$ cat config.mk
export PLATFORM = asap7
export DESIGN_NAME = mem_access_unit
export DESIGN_NICKNAME = d
export VERILOG_FILES = /design/src/rtl/mem_access_unit.sv
export SDC_FILE = /design/constraint.sdc
export NUM_CORES = 1
export LEC_CHECK = 0
export BUFFER_PORTS_ARGS = -buffer_cell BUFx3_ASAP7_75t_R
export CORE_MARGIN = 1.5
export CORE_UTILIZATION = 52
export CORNER = TC
export DETAILED_ROUTE_END_ITERATION = 16
export GPL_TIMING_DRIVEN = 0
export PLACE_DENSITY = 0.86
export SYNTH_ARGS = -nofsm -noshare
export SYNTH_HDL_FRONTEND = slang
export SYNTH_SLANG_ARGS = --single-unit
$ cat constraint.sdc
# times in ps, capacitances in fF
create_clock -name ma_i_clk -period 280 [get_ports ma_i_clk]
set_input_delay 28 -clock ma_i_clk [delete_from_list [all_inputs] [get_ports ma_i_clk]]
set_output_delay 28 -clock ma_i_clk [all_outputs]
set_load 5 [all_outputs]
$ cat src/rtl/mem_access_unit.sv
// MEM-stage data-memory controller: alignment check, word-wide req/ack bus with byte enables.
// Occupancy is 3 cycles minimum (accept, request, response); stalls upstream for accept and request cycles.
module mem_access_unit #(
    parameter int DWIDTH       = 32,
    parameter int AWIDTH       = 32,
    parameter int OPCODE_WIDTH = 6,
    parameter int TIMEOUT      = 16
) (
    input  logic                    ma_i_clk,
    input  logic                    ma_i_rst_n,
    input  logic                    ma_i_valid,
    input  logic [OPCODE_WIDTH-1:0] ma_i_opcode,
    input  logic [AWIDTH-1:0]       ma_i_addr,
    input  logic [DWIDTH-1:0]       ma_i_store_data,
    output logic                    ma_o_stall,
    output logic                    ma_o_mem_req,
    output logic                    ma_o_mem_we,
    output logic [AWIDTH-1:0]       ma_o_mem_addr,
    output logic [DWIDTH-1:0]       ma_o_mem_wdata,
    output logic [3:0]              ma_o_mem_be,
    input  logic                    ma_i_mem_ack,
    input  logic [DWIDTH-1:0]       ma_i_mem_rdata,
    output logic                    ma_o_load_valid,
    output logic [DWIDTH-1:0]       ma_o_load_data,
    output logic [OPCODE_WIDTH-1:0] ma_o_opcode,
    output logic                    ma_o_misalign,
    output logic                    ma_o_timeout
);
    localparam logic [OPCODE_WIDTH-1:0] OP_LB  = 'h20;
    localparam logic [OPCODE_WIDTH-1:0] OP_LH  = 'h21;
    localparam logic [OPCODE_WIDTH-1:0] OP_LW  = 'h23;
    localparam logic [OPCODE_WIDTH-1:0] OP_LBU = 'h24;
    localparam logic [OPCODE_WIDTH-1:0] OP_LHU = 'h25;
    localparam logic [OPCODE_WIDTH-1:0] OP_SB  = 'h28;
    localparam logic [OPCODE_WIDTH-1:0] OP_SH  = 'h29;
    localparam logic [OPCODE_WIDTH-1:0] OP_SW  = 'h2B;
    localparam int CW = $clog2(TIMEOUT) + 1;
    localparam logic [1:0] SZ_BYTE = 2'd0, SZ_HALF = 2'd1, SZ_WORD = 2'd2;

    typedef enum logic [1:0] {S_IDLE, S_ACCESS, S_RESP} state_t;

    state_t                  state_q, state_d;
    logic [CW-1:0]           cnt_q, cnt_d;
    logic                    req_q, req_d, we_q, we_d;
    logic [AWIDTH-1:0]       addr_q, addr_d;
    logic [DWIDTH-1:0]       wdata_q, wdata_d;
    logic [3:0]              be_q, be_d;
    logic [1:0]              lane_q, lane_d, size_q, size_d;
    logic                    ld_q, ld_d;
    logic [OPCODE_WIDTH-1:0] op_q, op_d;
    logic                    load_valid_q, load_valid_d;
    logic [DWIDTH-1:0]       load_data_q, load_data_d;
    logic [OPCODE_WIDTH-1:0] opcode_q, opcode_d;
    logic                    misalign_q, misalign_d, timeout_q, timeout_d;

    logic                    is_load, is_mem, aligned, accept;
    logic [1:0]              size_in;
    logic [DWIDTH-1:0]       rdata_al;

    always_comb begin
        is_load = 1'b0;
        is_mem  = 1'b1;
        size_in = SZ_WORD;
        case (ma_i_opcode)
            OP_LB, OP_LBU: begin is_load = 1'b1; size_in = SZ_BYTE; end
            OP_LH, OP_LHU: begin is_load = 1'b1; size_in = SZ_HALF; end
            OP_LW:         begin is_load = 1'b1; size_in = SZ_WORD; end
            OP_SB:         size_in = SZ_BYTE;
            OP_SH:         size_in = SZ_HALF;
            OP_SW:         size_in = SZ_WORD;
            default:       is_mem = 1'b0;
        endcase
        case (size_in)
            SZ_WORD: aligned = (ma_i_addr[1:0] == 2'b00);
            SZ_HALF: aligned = ~ma_i_addr[0];
            default: aligned = 1'b1;
        endcase
        accept = (state_q == S_IDLE) && ma_i_valid && is_mem && aligned;
    end

    // Read data shifted down so the addressed lane lands at bit 0.
    always_comb begin
        case (size_q)
            SZ_BYTE: rdata_al = {{(DWIDTH-8){1'b0}},  ma_i_mem_rdata[{lane_q, 3'b000} +: 8]};
            SZ_HALF: rdata_al = {{(DWIDTH-16){1'b0}}, ma_i_mem_rdata[{lane_q[1], 4'b0000} +: 16]};
            default: rdata_al = ma_i_mem_rdata;
        endcase
    end

    always_comb begin
        state_d      = state_q;
        cnt_d        = cnt_q;
        req_d        = req_q;
        we_d         = we_q;
        addr_d       = addr_q;
        wdata_d      = wdata_q;
        be_d         = be_q;
        lane_d       = lane_q;
        size_d       = size_q;
        ld_d         = ld_q;
        op_d         = op_q;
        load_valid_d = 1'b0;
        load_data_d  = load_data_q;
        opcode_d     = opcode_q;
        misalign_d   = 1'b0;
        timeout_d    = 1'b0;
        case (state_q)
            S_IDLE: begin
                if (ma_i_valid && is_mem && !aligned) begin
                    misalign_d = 1'b1;
                end else if (accept) begin
                    state_d = S_ACCESS;
                    cnt_d   = '0;
                    req_d   = 1'b1;
                    we_d    = ~is_load;
                    addr_d  = {ma_i_addr[AWIDTH-1:2], 2'b00};
                    lane_d  = ma_i_addr[1:0];
                    size_d  = size_in;
                    ld_d    = is_load;
                    op_d    = ma_i_opcode;
                    case (size_in)
                        SZ_BYTE: begin
                            wdata_d = {4{ma_i_store_data[7:0]}};
                            be_d    = is_load ? 4'b1111 : (4'b0001 << ma_i_addr[1:0]);
                        end
                        SZ_HALF: begin
                            wdata_d = {2{ma_i_store_data[15:0]}};
                            be_d    = is_load ? 4'b1111 : (ma_i_addr[1] ? 4'b1100 : 4'b0011);
                        end
                        default: begin
                            wdata_d = ma_i_store_data;
                            be_d    = 4'b1111;
                        end
                    endcase
                end
            end
            S_ACCESS: begin
                if (ma_i_mem_ack) begin
                    state_d  = S_RESP;
                    req_d    = 1'b0;
                    opcode_d = op_q;
                    if (ld_q) begin
                        load_valid_d = 1'b1;
                        load_data_d  = rdata_al;
                    end
                end else if (cnt_q == CW'(TIMEOUT - 1)) begin
                    state_d   = S_RESP;
                    req_d     = 1'b0;
                    opcode_d  = op_q;
                    timeout_d = 1'b1;
                end else begin
                    cnt_d = cnt_q + 1'b1;
                end
            end
            default: state_d = S_IDLE;
        endcase
    end

    always_ff @(posedge ma_i_clk) begin
        if (!ma_i_rst_n) begin
            state_q      <= S_IDLE;
            cnt_q        <= '0;
            req_q        <= 1'b0;
            we_q         <= 1'b0;
            addr_q       <= '0;
            wdata_q      <= '0;
            be_q         <= '0;
            lane_q       <= '0;
            size_q       <= '0;
            ld_q         <= 1'b0;
            op_q         <= '0;
            load_valid_q <= 1'b0;
            load_data_q  <= '0;
            opcode_q     <= '0;
            misalign_q   <= 1'b0;
            timeout_q    <= 1'b0;
        end else begin
            state_q      <= state_d;
            cnt_q        <= cnt_d;
            req_q        <= req_d;
            we_q         <= we_d;
            addr_q       <= addr_d;
            wdata_q      <= wdata_d;
            be_q         <= be_d;
            lane_q       <= lane_d;
            size_q       <= size_d;
            ld_q         <= ld_d;
            op_q         <= op_d;
            load_valid_q <= load_valid_d;
            load_data_q  <= load_data_d;
            opcode_q     <= opcode_d;
            misalign_q   <= misalign_d;
            timeout_q    <= timeout_d;
        end
    end

    // Gated by reset so upstream never sees a stall while the FSM is being cleared.
    assign ma_o_stall      = ma_i_rst_n && ((state_q == S_ACCESS) || accept);
    assign ma_o_mem_req    = req_q;
    assign ma_o_mem_we     = we_q;
    assign ma_o_mem_addr   = addr_q;
    assign ma_o_mem_wdata  = wdata_q;
    assign ma_o_mem_be     = be_q;
    assign ma_o_load_valid = load_valid_q;
    assign ma_o_load_data  = load_data_q;
    assign ma_o_opcode     = opcode_q;
    assign ma_o_misalign   = misalign_q;
    assign ma_o_timeout    = timeout_q;
endmodule
==> impl_results.md, run 1 <==
* Status: finished, violations left
* Violated checks: setup timing
* Internal at 1.01 mW
* Dpl cell area at 105 sq um
* Antenna Nets Post-Route at 0
* Gpl congestion at 0.586
* Primary FF master, synth: DFFHQNx1
* FMAX at 3440 MHz
* Syn_area_per_cell at 0.125 sq um
* I/O pin total at 218
* Core region area at 156 sq um
* CTS root buf: BUFx4
* Final worst slack at -10.3 ps
* Synth top cells by count: 130 x INVx1, 127 x DFFHQNx1, 102 x AO21x1, 93 x OA211x2, 45 x BUFx2
* Share of layout cells above drive strength 1 at 0.567
* Share of the synthesized area in the top cell type at 0.446
* Synthesized area at 83.0 sq um
* Cell Rows at 46
* Slew Limit Fails at 0
* Setup Crit Path Kind: reg -> out
* Clock period minus worst slack at 290 ps
* GRT Util Overall at 0.124
* CTS Sinks at 127
* First drt pass iteration count at 4
* Leading area contributor after synthesis: DFFHQNx1
* NetSw at 305 uW
* CP peak stage delay at 57 ps
* Initial core utilization at 0.531
* WL final at 2580 microns
* Synth Instances at 664
* CTS clock-pin slew for the worst setup and hold paths at 15 ps
* Comb power frac at 0.152
* Synthesis Warnings at 1
* Setup TNS at -10.3 ps
* Initial drt markers at 245
* Worst path slowest cell: DFFHQNx1
* Placement Setup Slack at -20.3 ps
* Yosys reg bits at 127
* Asr flop ratio synth at 0
* Final-report hold violation count at 0
* First-pass GRT wire length at 3880 microns
* Largest cells by area after synthesis: DFFHQNx1 45%, OA211x2 13%, AO21x1 11%
* N_diodes at 0
* Clock buffer depth at 2
* Vias/cell at 7.01
* Nets at 1179
* Sequential share of power at 0.424
* Fillers at 681
* Hold Crit Depth at 3
* WP data required at 252 ps
* Clk pwr share at 0.424
* Skew-Pair Late Insertion Delay at 83 ps
* Vias at 8253
* I/O Buffers at 215
* Total power at 1.32 mW
* Crit start category: register
* WHS at 4.99 ps
* CP Capture Type: primary output
* Power Density at 10700 nW/um^2
* CP Depth at 5
* Die H at 15.6 microns
* Synth-to-Final Area Change at 47.7%
* Largest net degree at the start of global routing at 17
* RSZ-0062 raised after global routing: yes
* Crit-path leading delay family: flip-flops
* Final Cell Area at 123 sq um
* Aggregate global routing overflow at 0
* Post-DP HPWL at 1770 microns
* Unique masters post-synth at 30
* Headroom to the max-slew limit at 0.802
* Die Area at 245 sq um
* Hold Crit Class: in -> reg
* Max Fanout on Critical Path at 2
* Fin crit share at 1.04
* Setup violations, final at 1
* Critical Path, Cell by Cell: AND3x1, OA21x2, AND2x4, AO21x1, BUFx3
* Top-count cell post-synth: INVx1
* Leakage Power at 133 nW
* Num CTS Buffers at 17
* Die extent in x at 15.6 microns
* Sw frac at 0.231
* DRC Markers at 0
* WL/cell at 2.19 microns
* H-tree lvl count at 4
* Arrival @ worst endpoint at 262 ps
* Final Skew at 4.45 ps
* Number of buffers and inverters on the critical path at 1
* Max VDD drop at 5080 uV
* Max Cap Viol at 0
* Sequential area share after synthesis at 0.446
* Number of global-route vias before repair at 7498
* Slew of the pin with the lowest slew margin at 63.5 ps
* CTS tree: done
* Cell depth of the worst flop-to-flop path at 7
[final cells by class]
cell class                      instances  area [sq um]  share of cell area
Buffer                                 50          4.02              0.0328
Clock inverter                          3         0.219             0.00178
Timing Repair Buffer                  392          31.8               0.259
Sequential cell                       127          37.0               0.302
Clock buffer                           28          4.83              0.0394
Tap cell                               92          2.68              0.0219
Inverter                              130          5.69              0.0464
Multi-Input combinational cell        353          36.3               0.296
Tie cell                                2        0.0875            0.000713
[placed cells by master (no fill, tap or decap), types with 2 or more instances in the layout]
master / netlist / routed
OAI21x1: 2 / 2
AO221x1: 17 / 17
OA21x2: 8 / 8
NAND2x2: 2 / 2
AND3x1: 24 / 23
BUFx4f: 1 / 2
AND2x2: 33 / 32
OR4x1: 7 / 7
OR3x1: 5 / 5
BUFx10: 0 / 21
TIELOx1: 1 / 2
BUFx3: 4 / 226
AO21x1: 102 / 102
NAND2x1: 14 / 14
OR2x2: 2 / 2
BUFx6f: 3 / 3
DFFHQNx1: 127 / 127
INVx3: 0 / 3
OA211x2: 93 / 93
AO22x1: 3 / 3
NOR2x1: 9 / 9
AND5x1: 2 / 2
AND4x1: 3 / 3
AO32x1: 21 / 21
INVx1: 130 / 130
BUFx2: 45 / 217
[worst min-delay path, stage by stage]
cell and delay [ps]:
BUFx3 15, AO221x1 26, OA211x2 32
[kinds of logic (layout without fill, tap and decap cells)]
group / after synthesis / count (layout) / share of synthesized area
buf+inv: 183 / 603 / 0.119
other cells: 1 / 2 / 0.000527
flops: 127 / 127 / 0.446
compound gates: 251 / 251 / 0.323
simple gates: 102 / 102 / 0.112
[state kept, by name, summed over array words and instances (netlist names)]
name / flops
ma_o_load_data: 32
ma_o_mem_wdata: 32
ma_o_mem_addr: 30
ma_o_opcode: 6
op_q: 6
cnt_q: 5
ma_o_mem_be: 4
lane_q: 2
size_q: 2
state_q: 2
ld_q: 1
ma_o_load_valid: 1
ma_o_mem_req: 1
ma_o_mem_we: 1
ma_o_misalign: 1
ma_o_timeout: 1
[power groups by stage]
| stage | registers (mW) | logic [mW] | clock network [mW] |
|---|---|---|---|
| 6_report | 0.559 | 0.200 | 0.558 |
| 5_1_grt | 0.558 | 0.206 | 0.578 |
| 4_1_cts | 0.559 | 0.193 | 0.559 |
| 3_5_place_dp | 0.575 | 0.155 | 0 |
| 3_3_place_gp | 0.575 | 0.155 | 0 |
| 2_1_floorplan | 0.574 | 0.0919 | 0 |
[per-layer routing]
layer	wire length [microns]	global-route usage	vias up
M7	0	0	-
M6	0	0	0
M5	112	0.0360	0
M4	398	0.0635	141
M3	1220	0.249	808
M2	846	0.257	4184
M1	-	-	3120
[worst paths after layout]
check	startpoint	to	slack [ps]
hold / removal	ma_i_mem_rdata[12]	ma_o_load_data[12]	5
setup reg to reg	state_q[1]	ma_o_mem_addr[4]	8
setup / recovery	state_q[1]	ma_o_stall	-10
hold reg to reg	op_q[5]	op_q[5]	56
[stage by stage]
step / std cells / util
floorplan: 665 / -
global placement: 972 / 0.669
detailed placement: 972 / 0.669
CTS: 1168 / 0.779
global route: 1177 / 0.785
finish: 1177 / 0.785
[repair_timing]
| item | in CTS | in global routing |
|---|---|---|
| gates resized for setup | 3 | 4 |
| setup buffers | 5 | 1 |
| hold endpoints to repair | 95 | 10 |
| pin swaps | 2 | 0 |
| endpoints found under the setup margin | 6 | 26 |
| cloned | 0 | 0 |
| hold buffers | 161 | 10 |
(Power assumes the default switching activity.)
==> run 2, diff against run 1 <==
--- a/config.mk
+++ b/config.mk
@@ -10,7 +10,6 @@
 export CORE_UTILIZATION = 52
 export CORNER = TC
 export DETAILED_ROUTE_END_ITERATION = 16
-export GPL_TIMING_DRIVEN = 0
 export PLACE_DENSITY = 0.86
 export SYNTH_ARGS = -nofsm -noshare
 export SYNTH_HDL_FRONTEND = slang
==> run 2 against run 1 <==
  * The flow still finishes with violations (setup timing)
  * First-iteration DRC count grew 6.5%
  * Sequential cell count is the same
  * Final cell count shrank 3.3%
  * Fmax shrank 3.3%
  * Largest power group is now clock
  * Largest cell class unchanged
  * Critical path depth is the same
==> impl_results.md, run 2 (synthesized netlist as in run 1, its figures left out) <==
* Placed insts at 940 (-3.3%)
* CTS Sinks at 127 (unchanged)
* Die extent in x at 15.6 microns (unchanged)
* Arrival @ worst endpoint at 272 ps (+10 ps)
* Cell Rows at 46 (unchanged)
* FMAX at 3330 MHz (-3.3%)
* Clock buffer depth at 2 (unchanged)
* Final Skew at 5.92 ps (+1.47 ps)
* CTS tree: done
* Aggregate global routing overflow at 0 (unchanged)
* Final-report hold violation count at 0 (unchanged)
* Max Fanout on Critical Path at 5 (+3)
* WHS at 2.49 ps (-2.50 ps)
* Commonest non-fill, non-tap cells in the layout: 233 x BUFx3, 168 x BUFx2, 130 x INVx1
* Final Cell Area at 121 sq um (-1.3%)
* First drt pass iteration count at 4 (unchanged)
* Clk pwr share at 0.469 (+0.045)
* Initial core utilization at 0.531 (unchanged)
* Placement Setup Slack at 9.79 ps (+30.1 ps)
* Slew Limit Fails at 0 (unchanged)
* Internal at 1.10 mW (+8.6%)
* Max VDD drop at 5900 uV (+16%)
* Largest net degree at the start of global routing at 81 (+64)
* Headroom to the max-slew limit at 0.648 (-0.154)
* Final worst slack at -20.2 ps (-9.91 ps)
* Power Density at 11700 nW/um^2 (+8.9%)
* Vias at 8261 (+0.097%)
* Post-DP HPWL at 1720 microns (-2.4%)
* Leakage Power at 132 nW (-0.93%)
* Most common cell after layout, fill and taps aside: BUFx3
* Number of global-route vias before repair at 7628 (+1.7%)
* First-pass GRT wire length at 3910 microns (+0.59%)
* Final Core Density at 0.774 (-0.0105)
* DRC Markers at 0 (unchanged)
* Comb power frac at 0.136 (-0.016)
* WL final at 2580 microns (about the same)
* WL/cell at 2.27 microns (+3.5%)
* RSZ-0062 raised after global routing: yes
* I/O pin total at 218 (unchanged)
* Setup violations, final at 1 (unchanged)
* Initial drt markers at 261 (+6.5%)
* Synth-to-Final Area Change at 45.7%
* Status: finished, violations left
* WP data required at 252 ps (about the same)
* N_diodes at 0 (unchanged)
* Gpl congestion at 0.578 (-1.2%)
* Fin crit share at 1.07 (+0.0354)
* CTS clock-pin slew for the worst setup and hold paths at 14 ps (about the same)
* CTS root buf: BUFx4
* Share of layout cells above drive strength 1 at 0.550 (-0.0171)
* GRT Util Overall at 0.124 (-0.000169)
* Die H at 15.6 microns (unchanged)
* NetSw at 315 uW (+3.3%)
* Num CTS Buffers at 17 (unchanged)
* H-tree lvl count at 4 (unchanged)
* Non-Filler Instances at 1138 (-3.3%)
* Dpl cell area at 103 sq um (-2.0%)
* Sequential share of power at 0.395 (-0.029)
* I/O Buffers at 215 (unchanged)
* Max Cap Viol at 0 (unchanged)
* Fillers at 650 (-4.6%)
* M4 routed WL at 403 microns (+1.3%)
* Vias/cell at 7.26 (+3.5%)
* CP Capture Type: primary output
* Total power at 1.41 mW (+7.4%)
* Routed M3 length at 1240 microns (+1.6%)
* Skew-Pair Late Insertion Delay at 84 ps (+2 ps)
* Clock period minus worst slack at 300 ps (+9.91 ps)
* Die Area at 245 sq um (unchanged)
* Sw frac at 0.223 (-0.00883)
* Slew of the pin with the lowest slew margin at 113 ps (+49.1 ps)
* WL M2 at 792 microns (-6.4%)
* Core region area at 156 sq um (unchanged)
* Setup Crit Path Kind: reg -> out
* Crit start category: register
* Violated checks: setup timing
* Nets at 1140 (-3.3%)
* Antenna Nets Post-Route at 0 (unchanged)
* Hold Crit Class: in -> reg
* Setup TNS at -20.2 ps (-9.91 ps)
run 2: final timing paths:
kind / endpoint / start / slack [ps] / cells after the start
setup / recovery: ma_o_stall / state_q[1] / -20 / 5
hold / removal: ma_o_load_valid / ma_i_rst_n / 2 / 4
setup reg to reg: ma_o_mem_wdata[30] / state_q[1] / 5 / 8
hold reg to reg: op_q[5] / op_q[5] / 56 / 1
run 2: final cells by class:
| class | count | area [sq um] | area share |
|---|---|---|---|
| inverter | 130 | 5.69 | 0.0470 |
| tie | 2 | 0.0875 | 0.000723 |
| sequential | 127 | 37.0 | 0.306 |
| timing repair buffer | 403 | 33.2 | 0.275 |
| clock inverter | 3 | 0.277 | 0.00229 |
| tap | 92 | 2.68 | 0.0222 |
| clock buffer | 28 | 5.88 | 0.0486 |
| multi-input combinational | 353 | 36.1 | 0.298 |
run 2: repair_timing:
action                                  CTS  global route
hold buffers                            158             8
pin swaps                                 1             0
resized for setup                         0             2
hold endpoints to repair                 88             8
setup buffers                             1             0
endpoints found under the setup margin    1             4
run 2: per-layer routing:
layer / share of wire / GRT usage / up-vias
M6: 0 / 0 / 0
M2: 0.31 / 0.248 / 4245
M7: 0 / 0 / -
M5: 0.055 / 0.0450 / 4
M3: 0.48 / 0.251 / 815
M1: - / - / 3042
M4: 0.16 / 0.0603 / 155
run 2: critical path, cell delays in order, from the launching register on:
cell and delay, ps:
DFFHQNx1 66, AND3x1 30, OA21x2 24, AND2x2 21, AO21x1 22, BUFx3 25
run 2: power groups by stage:
stage / combinational (mW) / clock, mW / sequential (mW)
floorplan: 0.0919 / 0 / 0.574
CTS: 0.186 / 0.665 / 0.559
finish: 0.192 / 0.664 / 0.558
global route: 0.199 / 0.682 / 0.558
global placement: 0.149 / 0 / 0.575
detailed placement: 0.151 / 0 / 0.575
==> run 3, diff against run 2 <==
--- a/config.mk
+++ b/config.mk
@@ -6,11 +6,14 @@
 export NUM_CORES = 1
 export LEC_CHECK = 0
 export BUFFER_PORTS_ARGS = -buffer_cell BUFx3_ASAP7_75t_R
+export CELL_PAD_IN_SITES_DETAIL_PLACEMENT = 0
+export CELL_PAD_IN_SITES_GLOBAL_PLACEMENT = 2
+export CORE_ASPECT_RATIO = 1.25
 export CORE_MARGIN = 1.5
-export CORE_UTILIZATION = 52
+export CORE_UTILIZATION = 32
 export CORNER = TC
 export DETAILED_ROUTE_END_ITERATION = 16
-export PLACE_DENSITY = 0.86
+export PLACE_DENSITY = 0.87
 export SYNTH_ARGS = -nofsm -noshare
 export SYNTH_HDL_FRONTEND = slang
 export SYNTH_SLANG_ARGS = --single-unit
==> run 3 against run 2 <==
  * Die area grew 50%
  * The flow still finishes with violations (setup timing)
  * Largest power group unchanged
  * Cell area grew 2.4%
  * Final cell count up 5.7%
  * Sequential cell count unchanged
  * Via count fell by 6.5%
  * Hold slack better by 1.2 ps
  * Worst setup slack improved by 7.9 ps
  * Sequential power about the same
  * First-iteration DRC count shrank 10%
  * Register-to-register slack better by 3 ps
  * Sequential share of layout area fell by 0.72 points
==> impl_results.md, run 3 (synthesized netlist as in run 1, its figures left out) <==
* Placed insts at 990 (+5.3%)
* Clk pwr share at 0.448 (-0.021)
* Final Skew at 4.85 ps (-1.08 ps)
* Post-DP HPWL at 1780 microns (+3.1%)
* Share of layout cells above drive strength 1 at 0.560 (+0.0105)
* Sw frac at 0.243 (+0.0202)
* First drt pass iteration count at 4 (unchanged)
* Max Cap Viol at 0 (unchanged)
* Status: finished, violations left
* Dpl cell area at 105 sq um (+2.4%)
* DRC Markers at 0 (unchanged)
* N_diodes at 0 (unchanged)
* WL final at 2530 microns (-1.7%)
* Sequential share of power at 0.409 (+0.014)
* M3 Use GR at 0.164 (-0.0868)
* Clock period minus worst slack at 292 ps (-7.92 ps)
* Max Fanout on Critical Path at 3 (-2)
* Placement Setup Slack at 2.13 ps (-7.66 ps)
* Setup Crit Path Kind: reg -> out
* Fillers at 1321 (+100%)
* Headroom to the max-slew limit at 0.634 (-0.0137)
* Number of global-route vias before repair at 7302 (-4.3%)
* CTS clock-pin slew for the worst setup and hold paths at 14 ps (about the same)
* Hold Crit Class: in -> reg
* Vias/cell at 6.42 (-12%)
* Slew Limit Fails at 0 (unchanged)
* Vias at 7722 (-6.5%)
* Max VDD drop at 4170 uV (-29%)
* Setup TNS at -12.3 ps (+7.92 ps)
* Skew-Pair Late Insertion Delay at 83 ps (about the same)
* Synth-to-Final Area Change at 49.2%
* FMAX at 3420 MHz (+2.7%)
* Clock buffer depth at 2 (unchanged)
* I/O pin total at 218 (unchanged)
* NetSw at 331 uW (+5.2%)
* Die H at 21.0 microns (+34%)
* Gpl congestion at 0.547 (-5.4%)
* GR Util M2 at 0.170 (-0.0786)
* Initial core utilization at 0.324 (-0.207)
* Internal at 1.03 mW (-6.0%)
* Fin crit share at 1.04 (-0.0283)
* Non-Filler Instances at 1203 (+5.7%)
* CTS tree: done
* Final worst slack at -12.3 ps (+7.92 ps)
* Violated checks: setup timing
* H-tree lvl count at 4 (unchanged)
* RSZ-0062 raised after global routing: yes
* CTS Sinks at 127 (unchanged)
* Worst path slowest cell: DFFHQNx1
* Nets at 1164 (+2.1%)
* CP Capture Type: primary output
* I/O Buffers at 215 (unchanged)
* GRT Util Overall at 0.0821 (-0.0418)
* Commonest non-fill, non-tap cells in the layout: 241 x BUFx3, 179 x BUFx2, 130 x INVx1
* Top Usage Layer GRT: M2
* CTS root buf: BUFx4
* CP peak stage delay at 60 ps (-7 ps)
* Num CTS Buffers at 17 (unchanged)
* Antenna Nets Post-Route at 0 (unchanged)
* Most common cell after layout, fill and taps aside: BUFx3
* Final Cell Area at 124 sq um (+2.4%)
* Arrival @ worst endpoint at 264 ps (-8 ps)
* WL/cell at 2.11 microns (-7.1%)
* Crit start category: register
* Total power at 1.36 mW (-3.5%)
* Setup violations, final at 1 (unchanged)
* First-pass GRT wire length at 3820 microns (-2.3%)
* Core region area at 256 sq um (+64%)
* Critical Path, Cell by Cell: AND3x1, OA21x2, AND2x4, AO21x1, BUFx3
* Comb power frac at 0.143 (+0.007)
* Final-report hold violation count at 0 (unchanged)
* WP data required at 252 ps (about the same)
* Die Area at 366 sq um (+50%)
* M4 GRT Util at 0.0392 (-0.0211)
* Power Density at 11000 nW/um^2 (-5.8%)
* Cell Rows at 66 (+43%)
* Die extent in x at 17.4 microns (+11%)
* Largest net degree at the start of global routing at 122 (+51%)
* Aggregate global routing overflow at 0 (unchanged)
* Initial drt markers at 234 (-10%)
* Slew of the pin with the lowest slew margin at 117 ps (+4.37 ps)
* Leakage Power at 135 nW (+2.4%)
==> run 3: cell count changes in the layout (fill, tap and decap cells not counted), sizes merged <==
cell / change
BUF: +19
INV: +6
==> run 3: metrics by stage <==
stage          utilization  hold WS [ps]
2_1_floorplan            -          32.1
3_3_place_gp         0.410          51.8
3_5_place_dp         0.410          51.8
4_1_cts              0.483         0.184
5_1_grt              0.484         0.400
6_report             0.484          3.73
==> run 3: timing repair <==
item / CTS / global route
endpoints found under the hold margin: 96 / 3
endpoints found under the setup margin: 1 / 1
pin swaps: 1 / 2
hold buffers: 176 / 3
setup buffers: 3 / 0
gates resized for setup: 0 / 1
==> run 3: path summary, 6_finish.rpt <==
check	end	from	cells past startpoint	slack, ps
worst min register to register	op_q[5]	op_q[5]	1	55
worst max register to register	ma_o_load_data[5]	state_q[0]	7	9
worst max-delay path	ma_o_stall	state_q[1]	5	-12
worst min-delay path	state_q[1]	ma_i_mem_ack	4	4
==> run 3: cell type report <==
class	count	area, sq um	share of cell area
sequential	127	37.0	0.299
tap	132	3.85	0.0311
inverter	130	5.69	0.0459
tie	2	0.0875	0.000706
clock inverter	9	0.802	0.00647
multi-input combinational	353	36.2	0.292
timing repair buffer	427	35.5	0.287
clock buffer	23	4.80	0.0387
==> run 3: layer usage <==
metal	part of all wire	wire, microns
M5	0.048	121
M3	0.47	1200
M2	0.36	921
M6	0	0
M7	0	0
M4	0.11	288
==> run 3: worst max-delay path, delay by kind of cell, from the launching register on <==
kind	cells	cell delay (ps)
buffers and inverters	1	25
flip-flops	1	60
AO/OA/AOI/OAI	2	45
AND/OR/NAND/NOR	2	49
==> run 3: power groups by stage <==
stage,Sequential [mW],Clock (mW),Combinational [mW]
2_1_floorplan,0.574,0,0.0919
3_3_place_gp,0.575,0,0.156
3_5_place_dp,0.575,0,0.155
4_1_cts,0.558,0.619,0.195
5_1_grt,0.557,0.637,0.204
6_report,0.557,0.611,0.196
